$ cat src/rtl/uart_rx_fsm.sv
// UART receive sequencer.
// Walks a serial frame (start, data, optional parity, stop) using an
// oversample counter, fires one-cycle enables at the mid-bit check point of
// each bit for the external start/deserializer/parity/stop units, and
// reports a good frame with a single-cycle data_valid in the ERR_CHK cycle.
//
// Output semantics: every enable and data_valid is a registered one-cycle
// pulse with no backpressure; a unit receiving an enable must act on it in
// that cycle. fsm_state exposes the current state (IDLE=0, START=1, DATA=2,
// PARITY=3, STOP=4, ERR_CHK=5) for observation only.
module uart_rx_fsm #(
  parameter int DATA_WIDTH = 8
) (
  input  logic       CLK,
  input  logic       RST,
  input  logic       RX_IN,
  input  logic       PAR_EN,
  input  logic [5:0] Prescale,
  input  logic       strt_glitch,
  input  logic       par_err,
  input  logic       stp_err,
  output logic       dat_samp_en,
  output logic       strt_chk_en,
  output logic       deser_en,
  output logic       par_chk_en,
  output logic       stp_chk_en,
  output logic [5:0] edge_cnt,
  output logic [3:0] bit_cnt,
  output logic       data_valid,
  output logic [2:0] fsm_state
);

  typedef enum logic [2:0] {
    IDLE    = 3'd0,
    START   = 3'd1,
    DATA    = 3'd2,
    PARITY  = 3'd3,
    STOP    = 3'd4,
    ERR_CHK = 3'd5
  } state_t;

  state_t     state;
  logic [5:0] p_reg;      // oversampling ratio frozen for the current frame
  logic       par_flag;   // sticky parity error for the current frame
  logic [5:0] p_legal;
  logic [5:0] chk_pre;
  logic [5:0] edge_next;
  logic       bit_end;
  logic       at_chk_pre;
  logic       last_bit;

  // Any unsupported oversampling ratio falls back to 8.
  always_comb begin
    p_legal = 6'd8;
    if (Prescale == 6'd8 || Prescale == 6'd16 || Prescale == 6'd32) begin
      p_legal = Prescale;
    end
  end

  // The enables are registered, so they are raised one count before the
  // check point (P/2+2) and are therefore high exactly while edge_cnt
  // equals the check point. P/2+1 is always below P-1, so this never
  // collides with a bit end.
  assign bit_end    = (edge_cnt == p_reg - 6'd1);
  assign chk_pre    = (p_reg >> 1) + 6'd1;
  assign at_chk_pre = (edge_cnt == chk_pre);
  assign edge_next  = bit_end ? 6'd0 : edge_cnt + 6'd1;
  assign last_bit   = (bit_cnt == 4'(DATA_WIDTH - 1));
  assign fsm_state  = state;

  // Frame sequencer: state, counters and all registered outputs.
  always_ff @(posedge CLK) begin
    if (RST) begin
      state       <= IDLE;
      p_reg       <= 6'd8;
      par_flag    <= 1'b0;
      edge_cnt    <= 6'd0;
      bit_cnt     <= 4'd0;
      dat_samp_en <= 1'b0;
      strt_chk_en <= 1'b0;
      deser_en    <= 1'b0;
      par_chk_en  <= 1'b0;
      stp_chk_en  <= 1'b0;
      data_valid  <= 1'b0;
    end else begin
      strt_chk_en <= 1'b0;
      deser_en    <= 1'b0;
      par_chk_en  <= 1'b0;
      stp_chk_en  <= 1'b0;
      data_valid  <= 1'b0;
      case (state)
        IDLE: begin
          if (!RX_IN) begin
            state       <= START;
            p_reg       <= p_legal;
            edge_cnt    <= 6'd0;
            bit_cnt     <= 4'd0;
            par_flag    <= 1'b0;
            dat_samp_en <= 1'b1;
          end
        end
        START: begin
          edge_cnt    <= edge_next;
          strt_chk_en <= at_chk_pre;
          if (bit_end) begin
            if (strt_glitch) begin
              state       <= IDLE;
              dat_samp_en <= 1'b0;
            end else begin
              state <= DATA;
            end
          end
        end
        DATA: begin
          edge_cnt <= edge_next;
          deser_en <= at_chk_pre;
          if (bit_end) begin
            if (last_bit) begin
              bit_cnt <= 4'd0;
              state   <= PAR_EN ? PARITY : STOP;
            end else begin
              bit_cnt <= bit_cnt + 4'd1;
            end
          end
        end
        PARITY: begin
          edge_cnt   <= edge_next;
          par_chk_en <= at_chk_pre;
          if (bit_end) begin
            par_flag <= par_flag | par_err;
            state    <= STOP;
          end
        end
        STOP: begin
          edge_cnt   <= edge_next;
          stp_chk_en <= at_chk_pre;
          if (bit_end) begin
            state       <= ERR_CHK;
            dat_samp_en <= 1'b0;
            data_valid  <= stp_err & ~par_flag;
          end
        end
        ERR_CHK: begin
          // A low line here is the start bit of a back-to-back frame.
          if (!RX_IN) begin
            state       <= START;
            edge_cnt    <= 6'd0;
            bit_cnt     <= 4'd0;
            par_flag    <= 1'b0;
            dat_samp_en <= 1'b1;
          end else begin
            state <= IDLE;
          end
        end
        default: begin
          state       <= IDLE;
          edge_cnt    <= 6'd0;
          bit_cnt     <= 4'd0;
          dat_samp_en <= 1'b0;
        end
      endcase
    end
  end

endmodule

$ cat config.mk
export PLATFORM = asap7
export DESIGN_NAME = uart_rx_fsm
export DESIGN_NICKNAME = d
export VERILOG_FILES = /design/src/rtl/uart_rx_fsm.sv
export SDC_FILE = /design/constraint.sdc
export NUM_CORES = 1
export LEC_CHECK = 0
export BUFFER_PORTS_ARGS = -buffer_cell BUFx2_ASAP7_75t_R
export CORE_MARGIN = 1.5
export CORE_UTILIZATION = 45
export CORNER = BC
export CTS_CLUSTER_SIZE = 16
export DETAILED_ROUTE_END_ITERATION = 8
export PLACE_DENSITY = 0.69
export SLEW_MARGIN = 20
export SYNTH_ARGS = -nofsm -noshare
export SYNTH_HDL_FRONTEND = slang
export SYNTH_SLANG_ARGS = --single-unit
$ cat constraint.sdc
# times in ps, capacitances in fF
create_clock -name CLK -period 576 [get_ports CLK]
set_clock_uncertainty 5 [all_clocks]
set_input_delay 115.2 -clock CLK [delete_from_list [all_inputs] [get_ports CLK]]
set_output_delay 115.2 -clock CLK [all_outputs]
set_load 1 [all_outputs]
==> results.json <==
{
  "clock.fmax_mhz": 3389,
  "grt_setup_unrepaired": "false",
  "grt_max_degree": 15,
  "rr_endpoint": "edge_cnt[4]",
  "grt_pass1_vias": 1429,
  "core-area_um2": 43.39,
  "rows": 24,
  "worst-path-buf-inv": 2,
  "setup_violations": 0,
  "numPortBuffers": 31,
  "insertion_delay_ps": 36,
  "synth-seq-cells": 23,
  "path_cells": "INVx1, BUFx2",
  "worst_pin_slew_ps": 81.79,
  "regMostFlops": "edge_cnt",
  "cp.arrival_ps": 175,
  "cts-root-buf": "BUFx2",
  "layout_min_cycle_time_ps": 295.1,
  "cts_max_level": 1,
  "grt-ovfl-total": 0,
  "syn_nets": 177,
  "holdPathStages": 1,
  "boundaryPins": 32,
  "hp-class": "reg -> reg",
  "ys_warn_count": 1,
  "nets": 206,
  "cts_buffers": 3,
  "synth-xor-area-share": 0.1207,
  "synth_simple_gate_area_share": 0.2592,
  "crit_cells": 2,
  "dieArea_um2": 95.14,
  "start_util": 0.4731,
  "layout_commonest_cell": "BUFx2",
  "area_growth_syn_to_layout_pct": 14.98,
  "holdCritStartpoint": "par_flag",
  "critPathKind": "reg -> out",
  "required_ps": 456,
  "hold_ws_ps": 31.62,
  "report.final.slew_viol_count": 0,
  "grt_pass1_wl_um": 652,
  "min_to": "par_flag",
  "critPathSlowestCell": "DFFHQNx1",
  "diodes": 0,
  "ant_nets": 0,
  "multi_input_area_um2": 11.71,
  "slowest_delay_ps": 71,
  "reg2reg_slack_ps": 337,
  "cp_top_family": "flip-flops",
  "synthAdderAreaFrac": 0,
  "critPathCaptureType": "primary output",
  "r2r_start": "fsm_state[1]",
  "cts_sinks": 23,
  "final-seq-area_um2": 6.707,
  "max_slew_margin": 0.7444,
  "avgViaCountPerCell": 6.254,
  "fill_cells": 258,
  "hold_violations": 0,
  "ys_seq_area_frac": 0.3267,
  "grtUsageTotal": 0.05189,
  "clock_path_buffers": 2,
  "globalplace.congestion": 0.5190,
  "synth_comb_area_leader": "simple AND/OR/NAND/NOR gates",
  "netlist_instances": 164,
  "cts-hold-fix-buffers": 0,
  "p_per_area_nw_per_um2": 8015,
  "drt-initial-drc-count": 30,
  "layout_common_cells": "BUFx2 (35), INVx1 (23), DFFHQNx1 (23)",
  "startpoint_type": "flop",
  "cap_violations": 0,
  "drc": 0,
  "hpwl_um": 318.1,
  "tns_ps": 0,
  "dr.pass1.iters": 3,
  "die_h_um": 9.754,
  "rr_worst_depth": 5,
  "layout-drive-gt1-share": 0.4115,
  "p_leak_nw": 14.91,
  "die_x_um": 9.754,
  "via_count": 1501,
  "largestRegisters": "edge_cnt x6, bit_cnt x4",
  "postCtsSetupBuffers": 0,
  "avgRoutedWirePerCell_um": 1.642,
  "syn_avg_cell_area_um2": 0.1252,
  "synth_compound_area_frac": 0.1903,
  "status": "complete, no violations",
  "vdd_ir_drop_max_uv": 1376,
  "largest_reg_flops": 6,
  "syn_area_um2": 20.53,
  "post_cts_resized": 0,
  "synth_cell_types": 32,
  "crit_fanout": 14,
  "cts_tree": "built",
  "fin_crit_sh": 0.5123,
  "clk_pin_slew_worst_paths_ps": 28,
  "routed_wl_um": 394
}
## cells by family (layout without fill, tap and decap cells)
logic type             count (synthesis)  after routing
AO/OA/AOI/OAI                         35             35
XOR/XNOR                              15             15
buffers and inverters                 33             61
flip-flops                            23             23
AND/OR/NAND/NOR                       58             58
## area by class of cell
cell class | count | area share
sequential | 23 | 0.2841
clock buffer | 4 | 0.01235
tap | 48 | 0.05930
inverter | 26 | 0.05250
multi-input combinational | 108 | 0.4960
timing repair buffer | 31 | 0.09574
## routing by layer
layer | share of wire | vias to the layer above | wire length (µm) | global-route usage
M7 | 0 | - | 0 | 0
M6 | 0 | 0 | 0 | 0
M5 | 0.043 | 0 | 17 | 0.02213
M4 | 0.071 | 22 | 28 | 0.01760
M3 | 0.50 | 90 | 198 | 0.1067
M2 | 0.38 | 787 | 150 | 0.1043
M1 | - | 602 | - | -
## report_power, final
| part | switching (mW) | total, mW | internal (mW) |
|---|---|---|---|
| clock network | 0.0186 | 0.0280 | 0.00933 |
| logic | 0.0390 | 0.0814 | 0.0424 |
| registers | 0.0106 | 0.0798 | 0.0692 |
## Yosys cell counts
library cell  instances  area share
NAND2x1               3       0.013
AOI21x1               3       0.017
OA211x2               3       0.017
OR3x1                 8       0.034
AO221x1               3       0.021
AND3x2                2      0.0099
AND4x1                5       0.025
BUFx12f               1       0.013
OA33x2                1      0.0071
DFFHQNx1             23        0.33
AO32x1                3       0.017
XNOR2x1               5       0.043
AND2x2               16       0.068
OAI22x1               1      0.0071
AND5x1                1      0.0057
INVx1                23       0.049
BUFx2                 2      0.0071
BUFx3                 2      0.0085
AO21x1               10       0.043
AND3x1                9       0.038
OAI21x1               4       0.023
OR2x2                 3       0.013
OR4x1                 3       0.015
XNOR2x2               9       0.070
NAND3x1               1      0.0078
INVx6                 1      0.0057
NOR2x1                7       0.030
BUFx6f                2       0.014
XOR2x2                1      0.0078
OA21x2                6       0.030
AOI211x1              1      0.0085
INVx2                 2      0.0057
## worst max path at each step
stage / start / endpoint / slack (ps)
floorplan: RST / strt_chk_en / 350
global route: fsm_state[1] / fsm_state[1] / 271
detailed placement: RST / strt_chk_en / 304
global placement: RST / par_chk_en / 306
finish: fsm_state[1] / fsm_state[1] / 281
CTS: fsm_state[1] / fsm_state[1] / 281
## through the flow
stage	worst slack (ps)	cell area, µm²	instances	util	power [mW]
finish	280.9	23.61	240	0.5440	0.1892
global route	271.2	23.61	240	0.5440	0.1956
floorplan	350.3	20.53	164	-	0.1578
CTS	280.8	23.61	240	0.5440	0.1896
global placement	305.8	23.31	236	0.5373	0.1623
detailed placement	303.8	23.31	236	0.5373	0.1635
Power figures use the tool's default switching activity.
